===== src/rtl/pipe_stall_ctrl_if.sv =====
// pipe_stall_ctrl_if: stall/flush control bus between the pipeline stages and the stall controller
interface pipe_stall_ctrl_if #(parameter int CNT_W = 32);
   logic             stallreq_id_i;
   logic             stallreq_ex_i;
   logic             mem_req_i;
   logic             dmem_ready_i;
   logic             branch_flush_i;
   logic [5:0]       stall_o;
   logic             flush_o;
   logic             mem_err_o;
   logic [CNT_W-1:0] stall_cnt_o;
   modport master (
      output stallreq_id_i, stallreq_ex_i, mem_req_i, dmem_ready_i, branch_flush_i,
      input  stall_o, flush_o, mem_err_o, stall_cnt_o
   );
   modport slave (
      input  stallreq_id_i, stallreq_ex_i, mem_req_i, dmem_ready_i, branch_flush_i,
      output stall_o, flush_o, mem_err_o, stall_cnt_o
   );
endinterface


===== src/rtl/pipe_stall_ctrl.sv =====
// pipe_stall_ctrl: merges ID/EX/MEM stall requests, runs the data-memory wait FSM with timeout,
// defers branch flushes across MEM stalls and counts stalled cycles.
module pipe_stall_ctrl #(
   parameter int TIMEOUT_W = 4,
   parameter int TIMEOUT   = 12,
   parameter int CNT_W     = 32
) (
   input logic             clk,
   input logic             rst,
   pipe_stall_ctrl_if.slave bus
);
   typedef enum logic [1:0] {MEM_IDLE, MEM_WAIT, MEM_ERR} state_t;
   state_t               state;
   logic [TIMEOUT_W-1:0] wait_cnt;
   logic                 flush_pend;
   logic                 mem_stall;
   logic                 timeout;
   logic [5:0]           stall;
   always_comb begin
      mem_stall = (state == MEM_IDLE && bus.mem_req_i && !bus.dmem_ready_i) || state == MEM_WAIT;
      stall     = !rst                              ? 6'b000000 :
                  (mem_stall || state == MEM_ERR)   ? 6'b011111 :
                  bus.stallreq_ex_i                 ? 6'b001111 :
                  bus.stallreq_id_i                 ? 6'b000111 : 6'b000000;
      timeout   = wait_cnt >= TIMEOUT_W'(TIMEOUT - 1);
   end
   assign bus.stall_o   = stall;
   assign bus.flush_o   = rst && (bus.branch_flush_i || flush_pend) && !stall[4];
   assign bus.mem_err_o = state == MEM_ERR;
   // The detecting IDLE cycle counts as the first wait cycle, so entry loads 1.
   always_ff @(posedge clk or negedge rst) begin
      if (!rst) begin
         state           <= MEM_IDLE;
         wait_cnt        <= '0;
         flush_pend      <= 1'b0;
         bus.stall_cnt_o <= '0;
      end else begin
         state           <= state == MEM_IDLE ? (mem_stall ? MEM_WAIT : MEM_IDLE) :
                            state == MEM_WAIT ? (bus.dmem_ready_i ? MEM_IDLE : timeout ? MEM_ERR : MEM_WAIT) :
                            MEM_IDLE;
         wait_cnt        <= state == MEM_WAIT ? wait_cnt + 1'b1 : TIMEOUT_W'(1);
         flush_pend      <= stall[4] && (flush_pend || bus.branch_flush_i);
         bus.stall_cnt_o <= (stall != 6'b0 && !(&bus.stall_cnt_o)) ? bus.stall_cnt_o + 1'b1 : bus.stall_cnt_o;
      end
   end
endmodule


===== src/flat_wrapper.sv =====
// flat-port wrapper written by rule: the top's interface ports become plain ports
module pipe_stall_ctrl_flat 
#(
   parameter int TIMEOUT_W = 4,
   parameter int TIMEOUT   = 12,
   parameter int CNT_W     = 32
)
  (clk, rst, bus_stallreq_id_i, bus_stallreq_ex_i, bus_mem_req_i, bus_dmem_ready_i, bus_branch_flush_i, bus_stall_o, bus_flush_o, bus_mem_err_o, bus_stall_cnt_o);
  pipe_stall_ctrl_if #(.CNT_W(CNT_W)) bus_i ();
  input logic clk;
  input logic rst;
  input wire logic [$bits(bus_i.stallreq_id_i)-1:0] bus_stallreq_id_i;
  input wire logic [$bits(bus_i.stallreq_ex_i)-1:0] bus_stallreq_ex_i;
  input wire logic [$bits(bus_i.mem_req_i)-1:0] bus_mem_req_i;
  input wire logic [$bits(bus_i.dmem_ready_i)-1:0] bus_dmem_ready_i;
  input wire logic [$bits(bus_i.branch_flush_i)-1:0] bus_branch_flush_i;
  output wire logic [$bits(bus_i.stall_o)-1:0] bus_stall_o;
  output wire logic [$bits(bus_i.flush_o)-1:0] bus_flush_o;
  output wire logic [$bits(bus_i.mem_err_o)-1:0] bus_mem_err_o;
  output wire logic [$bits(bus_i.stall_cnt_o)-1:0] bus_stall_cnt_o;
  assign bus_i.stallreq_id_i = bus_stallreq_id_i;
  assign bus_i.stallreq_ex_i = bus_stallreq_ex_i;
  assign bus_i.mem_req_i = bus_mem_req_i;
  assign bus_i.dmem_ready_i = bus_dmem_ready_i;
  assign bus_i.branch_flush_i = bus_branch_flush_i;
  assign bus_stall_o = bus_i.stall_o;
  assign bus_flush_o = bus_i.flush_o;
  assign bus_mem_err_o = bus_i.mem_err_o;
  assign bus_stall_cnt_o = bus_i.stall_cnt_o;
  pipe_stall_ctrl #(.TIMEOUT_W(TIMEOUT_W), .TIMEOUT(TIMEOUT), .CNT_W(CNT_W)) u_core (.clk(clk), .rst(rst), .bus(bus_i));
endmodule

===== config.mk =====
export PLATFORM = asap7
export DESIGN_NAME = pipe_stall_ctrl_flat
export DESIGN_NICKNAME = d
export VERILOG_FILES = /design/src/rtl/pipe_stall_ctrl_if.sv /design/src/rtl/pipe_stall_ctrl.sv /design/src/flat_wrapper.sv
export SDC_FILE = /design/constraint.sdc
export NUM_CORES = 1
export LEC_CHECK = 0
export BUFFER_PORTS_ARGS = -buffer_cell BUFx4_ASAP7_75t_R
export CAP_MARGIN = 15
export CORE_MARGIN = 1.5
export CORE_UTILIZATION = 51
export CORNER = BC
export CTS_BUF_LIST = BUFx2_ASAP7_75t_R
export CTS_CLUSTER_SIZE = 14
export DETAILED_ROUTE_END_ITERATION = 10
export PLACE_DENSITY = 0.76
export SYNTH_ARGS = -nofsm -noshare
export SYNTH_HDL_FRONTEND = slang
export SYNTH_SLANG_ARGS = --single-unit
export TNS_END_PERCENT = 10

===== constraint.sdc =====
# times in ps, capacitances in fF
create_clock -name clk -period 550 [get_ports clk]
set_input_delay 165 -clock clk [delete_from_list [all_inputs] [get_ports clk]]
set_output_delay 165 -clock clk [all_outputs]
set_load 2 [all_outputs]

== Word level (Yosys, flattened, before mapping) ==
Index checks and enable logic that the tools add are counted.

* Register bits: 39
* Logic and storage cells: 34

* $add $sub $neg: 2
* Magnitude comparators: 1
* Equality and inequality tests: 2
* Mux-type cells: 10
* Reductions and logical operators: 15

{| class="wikitable"
|+ Operator list
! cell !! count
|-
| adder 32 x 1 -> 32 bit, second input constant || 1
|-
| AND reduction 32 bit || 1
|-
| two-way mux 6 bit || 3
|-
| two-way mux 2 bit || 4
|-
| logical AND 1 bit || 6
|-
| nonzero test 6 bit || 1
|-
| adder 4 x 1 -> 4 bit, second input constant || 1
|-
| >= comparator 4 bit, second input constant || 1
|-
| two-way mux 4 bit || 1
|-
| logical NOT 1 bit || 3
|-
| logical OR 1 bit || 3
|-
| two-way mux 3 bit || 1
|-
| equality test 2 x 1 -> 1 bit, second input constant || 1
|-
| equality test 2 bit, second input constant || 1
|-
| logical NOT 2 bit || 1
|-
| two-way mux 1 bit || 1
|}

== Longest topological paths before layout ==
Gate-level depths: netlist of the first run.

* Word-level depth: 9
* Gate-level depth with buffers: 9
* Depth with buffers taken out: 6

== Worst setup path before layout of the first run ==
No wires, ideal clock.

* Path kind: input -> output
* From: input bus_stallreq_id_i
* To: output bus_stall_o[1]
* Data arrival time: 270.1 ps
* Data required time: 385.0 ps
* Slack: 114.9 ps
* Stages: 6
* Buffers on the path: 2
* Cells stage by stage: OR4x1 NAND2x1 AO21x1 BUFx2 INVx1 BUFx2

* Longest elaborated chain between the ends: 4

{| class="wikitable"
|+ Ends and longest elaborated chain
! what !! line !! text
|-
| from (decl) || flat_wrapper.sv:12 || <nowiki>input wire logic [$bits(bus_i.stallreq_id_i)-1:0] bus_stallreq_id_i;</nowiki>
|-
| two-way mux 3 bit || pipe_stall_ctrl.sv:24 || <nowiki>bus.stallreq_id_i ? 6'b000111 : 6'b000000;</nowiki>
|-
| two-way mux 6 bit || pipe_stall_ctrl.sv:23 || <nowiki>bus.stallreq_ex_i ? 6'b001111 :</nowiki>
|-
| two-way mux 6 bit || pipe_stall_ctrl.sv:22 || <nowiki>(mem_stall || state == MEM_ERR) ? 6'b011111 :</nowiki>
|-
| two-way mux 6 bit || pipe_stall_ctrl.sv:21 || <nowiki>stall = !rst ? 6'b000000 :</nowiki>
|-
| to (decl) || flat_wrapper.sv:17 || <nowiki>output wire logic [$bits(bus_i.stall_o)-1:0] bus_stall_o;</nowiki>
|}

No other way between the ends.

== Worst setup path in the final report of the first run ==
* From: input rst
* To: output bus_stall_o[1]

* Longest elaborated chain between the ends: 1

{| class="wikitable"
|+ Ends and longest elaborated chain
! what !! line !! text
|-
| from (decl) || flat_wrapper.sv:11 || <nowiki>input logic rst;</nowiki>
|-
| two-way mux 6 bit || pipe_stall_ctrl.sv:21 ||
|}

No other way between the ends.

==> results of run 1 <==
## critical path, delay by kind of cell
kind                   cells  cell delay, ps
buffers and inverters      3              80
AOI/OAI and AO/OA          1              35
and+or+nand+nor            1              20
## report_power, final
part,total (µW),internal [µW],switching (µW)
logic,89.5,51.7,37.8
registers,122,105,17.0
clock network,49.6,15.8,33.7
## registers in the layout, indices dropped and copies added, names as in the netlist
signal / count
u_core.bus.stall_cnt_o: 32
u_core.wait_cnt: 4
u_core.state: 2
u_core.flush_pend: 1
## path summary, 6_finish.rpt
| path | from | end | depth (start not counted) | slack [ps] |
|---|---|---|---|---|
| setup / recovery | rst | bus_stall_o[1] | 5 | 78 |
| hold / removal | u_core.bus.stall_cnt_o[31]$_DFFE_PN0P_ | u_core.bus.stall_cnt_o[31]$_DFFE_PN0P_ | 1 | 41 |
| setup reg to reg | u_core.bus.stall_cnt_o[15]$_DFFE_PN0P_ | u_core.bus.stall_cnt_o[30]$_DFFE_PN0P_ | 6 | 287 |
| hold reg to reg | u_core.bus.stall_cnt_o[31]$_DFFE_PN0P_ | u_core.bus.stall_cnt_o[31]$_DFFE_PN0P_ | 1 | 41 |
| max in group asynchronous | rst | u_core.bus.stall_cnt_o[27]$_DFFE_PN0P_ | 1 | 393 |
| min in group asynchronous | rst | u_core.wait_cnt[3]$_DFF_PN0_ | 1 | 133 |
## stage by stage
step           total power, µW  util, %  hold WS (ps)  setup WS, ps  std cells
2_1_floorplan            180.3        -         38.01         114.9        245
3_3_place_gp             214.3    67.01         40.77         76.79        335
3_5_place_dp             215.2    67.01         40.66         74.33        335
4_1_cts                  262.9    68.01         40.60         74.18        343
5_1_grt                  271.3    68.01         41.93         64.45        343
6_report                 261.5    68.01         40.63         77.80        343
## layout by cell type, fill, tap and decap left out
master	netlist	routed
INVx1	41	41
NOR2x1	9	9
NAND2x1	3	3
TIEHIx1	1	39
INVx2	0	2
OR2x2	5	5
AOI21x1	6	6
TIELOx1	1	1
AO21x1	4	4
OA211x2	1	1
NOR3x1	4	4
OR3x2	2	2
OR4x1	13	13
BUFx2	6	6
OR4x2	1	1
XOR2x2	1	1
AND3x1	5	5
OR3x4	1	1
OR5x1	6	6
BUFx4	0	45
DFFASRHQNx1	39	39
XNOR2x2	15	15
AND4x1	1	1
OR3x1	16	16
OA21x2	6	6
XNOR2x1	2	2
OAI21x1	5	5
AND2x2	10	10
## cells by family after synthesis
logic type / Yosys count / share of synthesized area (%)
compound gates: 22 / 7.856
flops: 39 / 49.18
other cells: 2 / 0.2910
xor+xnor: 18 / 9.699
buf+inv: 50 / 8.293
simple gates: 76 / 24.68
## cell type report
type,instances,area share (%)
Multi-Input combinational cell,116,33.64
Tie cell,40,4.635
Clock buffer,6,1.159
Tap cell,54,4.171
Inverter,41,4.751
Timing Repair Buffer,45,12.17
Sequential cell,39,39.17
Clock inverter,2,0.3090
## layer usage
| metal | global-route usage (%) | wire, µm |
|---|---|---|
| M2 | 14.10 | 217 |
| M3 | 11.42 | 247 |
| M4 | 3.369 | 55 |
| M5 | 1.371 | 13 |
| M6 | 0 | 0 |
| M7 | 0 | 0 |
==> results.toml, run 1 <==
[run_status]
outcome = "finished clean"

[timing]
relSlewSlack_pct = 74.76
skew_ps = 3.758
rsz0062_at_grt = "no"
hold_viol_final = 0
setup_violations = 0
min_period_ps = 472.2
min_period_over_period_pct = 85.85
worst-slew-pin-transition_ps = 80.77
drv_slew = 0
fmax_mhz = 2118
tns_ps = 0

[clock_tree]
cts_tree = "done"
numClockSinks = 39
clkTransAtPathRegs_ps = 25
cts_resized = 0
htreeDepth = 2
clock-root-buffer = "BUFx2"
ctsHoldBuffers = 0
clkLatencyLatePin_ps = 39
cts_setup_buffers = 0
cts_made_buffers = 5
cts.path.max_buffers = 2

[floorplanning]
start_util_pct = 54.16
coreArea_um2 = 55.51
dieWidth_um = 10.68
dieArea_um2 = 114.0
ios = 47
die_h_um = 10.68
rows = 27

[hold_path]
min_path_type = "reg2reg"

[logic_synthesis]
synth_flop_cell = "DFFASRHQNx1"
synth_area_per_cell_um2 = 0.1452
yosys-top-cells-count = "INVx1, DFFASRHQNx1, OR3x1"
yosys_register_bits = 39
synthCells = 207
netlist.area_leader.share_pct = 49.18
synthArstFlopShare_pct = 100.0
synth_most_common_cell = "INVx1"
synth.area.top_cells = "DFFASRHQNx1, XNOR2x2, INVx1"
ys_seq_area_share_pct = 49.18
syn_area_um2 = 30.06
ys_warn_count = 1
synth_top_cell_by_area = "DFFASRHQNx1"
synth_cell_types = 27

[critical_path]
setup.worst_path.end_class = "primary output"
cp_cell_sequence = "BUFx4 > NAND2x1 > AO21x1 > INVx1 > BUFx4"
path_class = "in2out"
crit_slowest_cell = "AO21x1"
path_max_fanout = 43
arrival_ps = 307
cp_common_cell = "BUFx4"
max_stage_delay_ps = 35
cp-start-kind = "input port"
cp.required_ps = 385

[global_route]
grt_pass1_wl_um = 908
grt_start_max_net_pins = 44
first_global_vias = 1919
grt_remaining_overflow = 0
grt_usage_pct = 6.158

[final_layout]
num-nets-final = 295
num-fill-cells = 307
ff_latch_area_um2 = 14.78
synthToLayoutAreaGrowth_pct = 25.56
antenna_cells = 0
finalInstanceArea_um2 = 37.75
multi_input_area_um2 = 12.70
drive_gt1_share_pct = 32.87

[power_and_ir_drop]
cellPowerDensity_nw_per_um2 = 6927
ir_worst_vdd_uv = 1546
power_leakage_uw = 0.01860

[route]
drt_pass1_iterations = 2
avgViaCountPerCell = 5.901
drt_wl_total_um = 534
wire_per_inst_um = 1.557
drc = 0
dr_total_vias = 2024
ant_nets = 0
drt_iter0_drc = 27

[flow_run]
drv_cap = 0

[place]
gp_congestion = 0.5328
numPortBuffers = 45
place_hpwl_um = 417.8
place_area_um2 = 37.19
Power figures use the tool's default switching activity.
==> inputs of run 2 (changes only) <==
--- a/config.mk
+++ b/config.mk
@@ -7,6 +7,7 @@
 export LEC_CHECK = 0
 export BUFFER_PORTS_ARGS = -buffer_cell BUFx4_ASAP7_75t_R
 export CAP_MARGIN = 15
+export CORE_ASPECT_RATIO = 0.8
 export CORE_MARGIN = 1.5
 export CORE_UTILIZATION = 51
 export CORNER = BC
==> run 2 against run 1 <==
  * Global-route usage shrank 0.27 points
  * Die area up 0.26%
  * Register-to-register slack improved by 3 ps
  * First-iteration DRC count up 37%
  * Sequential power hardly changed
  * Non-clock buffer count rose by 1
  * Cell area down 0.42%
  * Clock skew increased by 0.30 ps
  * Critical path depth rose by 1
  * Clock-buffer cell count shrank 1
  * Highest routed layer unchanged
==> results.toml, run 2 (synthesis gave the netlist of run 1 again) <==
[critical_path]
arrival_ps = 300
r2r-start = "u_core.bus.stall_cnt_o[15]$_DFFE_PN0P_"
cp-start-kind = "input port"
path_max_fanout = 11
critPathLaunch = "bus_stallreq_id_i"
reg2reg_to = "u_core.bus.stall_cnt_o[19]$_DFFE_PN0P_"
endpoint = "bus_stall_o[2]"
path_class = "in2out"
ff2ff_setup_slack_ps = 290
cp.required_ps = 385
setup.worst_path.end_class = "primary output"
rr_worst_depth = 6

[final_layout]
post-route-util_pct = 67.99
top_register = "u_core.bus.stall_cnt_o"
num-nets-final = 296
layout_commonest_cell = "BUFx4"
antenna_cells = 0
ff_latch_area_um2 = 14.78
drive_gt1_share_pct = 32.87
num-fill-cells = 319
top_regs = "u_core.bus.stall_cnt_o: 32 flops, u_core.wait_cnt: 4 flops, u_core.state: 2 flops"
fin_cells = 337
final_cell_mix = "BUFx4, INVx1, DFFASRHQNx1, TIEHIx1, OR3x1"
largest_register_ffs = 32
multi_input_area_um2 = 12.70
synthToLayoutAreaGrowth_pct = 25.02

[global_route]
grt_usage_pct = 5.888
first_global_vias = 1832
grt_remaining_overflow = 0
grt_pass1_wl_um = 881
grt_start_max_net_pins = 27

[power_and_ir_drop]
power_leakage_uw = 0.01862
p_sw_uw = 88.62
intPower_uw = 170.8
swShare_pct = 34.15
comb_power_share_pct = 34.8
clkPwrFrac_pct = 18.2
seqPwrFrac_pct = 47.0
cellPowerDensity_nw_per_um2 = 6904
ir_worst_vdd_uv = 1952

[clock_tree]
clkLatencyLatePin_ps = 38
cts_made_buffers = 5
cts_resized = 0
htreeDepth = 2
cts.path.max_buffers = 2
numClockSinks = 39
clock-root-buffer = "BUFx2"
clkTransAtPathRegs_ps = 26
cts_setup_buffers = 0
ctsHoldBuffers = 0
cts_tree = "done"

[timing]
tns_ps = 0
setup_violations = 0
relSlewSlack_pct = 80.59
hold_viol_final = 0
rsz0062_at_grt = "no"
worst-slew-pin-transition_ps = 62.12
drv_slew = 0
fmax_mhz = 2152
min_period_ps = 464.7
skew_ps = 4.062
fin_ws_ps = 85.34
min_period_over_period_pct = 84.48

[place]
dp.cells = 330
gp_congestion = 0.4980
numPortBuffers = 45
place_hpwl_um = 425.4
dp_slack_ps = 85.74

[route]
drt_iter0_drc = 37
wire_per_inst_um = 1.585
dr_total_vias = 2062
drc = 0
drt_wl_total_um = 534
avgViaCountPerCell = 6.119
ant_nets = 0
drt_pass1_iterations = 2

[floorplanning]
coreArea_um2 = 55.29
dieWidth_um = 11.58
ios = 47
start_util_pct = 54.38
dieArea_um2 = 114.3
rows = 24
die_h_um = 9.867

[run_status]
outcome = "finished clean"

[flow_run]
drv_cap = 0

[hold_path]
min_from = "u_core.bus.stall_cnt_o[30]$_DFFE_PN0P_"
min_path_type = "reg2reg"
run 2: cell types whose count changed in the layout (fill, tap and decap cells not counted):
| cell | delta |
|---|---|
| BUFx2 | -1 |
| BUFx3 | +1 |
run 2: routing by layer:
layer | wire length (µm) | part of all wire, % | GRT usage, %
M6 | 0 | 0 | 0
M7 | 0 | 0 | 0
M5 | 28 | 5.2 | 2.600
M4 | 54 | 10 | 2.348
M3 | 238 | 45 | 9.949
M2 | 212 | 40 | 14.28
run 2: worst min-delay path by stage:
stage / to / slack, ps / cells past startpoint
after detailed placement: u_core.bus.stall_cnt_o[31]$_DFFE_PN0P_ / 40 / 1
after CTS: u_core.bus.stall_cnt_o[31]$_DFFE_PN0P_ / 38 / 1
after global placement: u_core.bus.stall_cnt_o[31]$_DFFE_PN0P_ / 40 / 1
after floorplan: u_core.bus.stall_cnt_o[31]$_DFFE_PN0P_ / 38 / 1
after global routing: u_core.bus.stall_cnt_o[31]$_DFFE_PN0P_ / 39 / 1
final: u_core.bus.stall_cnt_o[31]$_DFFE_PN0P_ / 39 / 1
run 2: metrics by stage:
step	hold WS, ps	total power, µW	instance area (µm²)
3_3_place_gp	40.08	214.7	37.11
5_1_grt	38.80	268.3	37.59
6_report	38.58	259.5	37.59
3_5_place_dp	40.03	215.7	37.11
2_1_floorplan	38.01	180.3	31.73
4_1_cts	37.81	260.9	37.59
run 2: critical path, stage by stage:
cell     delay (ps)
BUFx4            16
OR4x1            27
NAND2x1           8
AO21x1           35
INVx1            20
BUFx4            25
run 2: cell type report:
type | count | share of cell area [%]
repair buffers | 46 | 12.45
clock buffers | 5 | 0.9697
flip-flops and latches | 39 | 39.33
inverters | 41 | 4.771
well taps | 48 | 3.724
multi-input cells | 116 | 33.79
clock inverters | 2 | 0.3103
tie cells | 40 | 4.655
run 2: power groups by stage:
stage / logic, µW / registers [µW] / clock network (µW)
5_1_grt: 94.6 / 123 / 50.3
3_5_place_dp: 91.1 / 125 / 0
2_1_floorplan: 58.7 / 122 / 0
4_1_cts: 91.3 / 122 / 47.7
3_3_place_gp: 90.2 / 125 / 0
6_report: 90.2 / 122 / 47.3
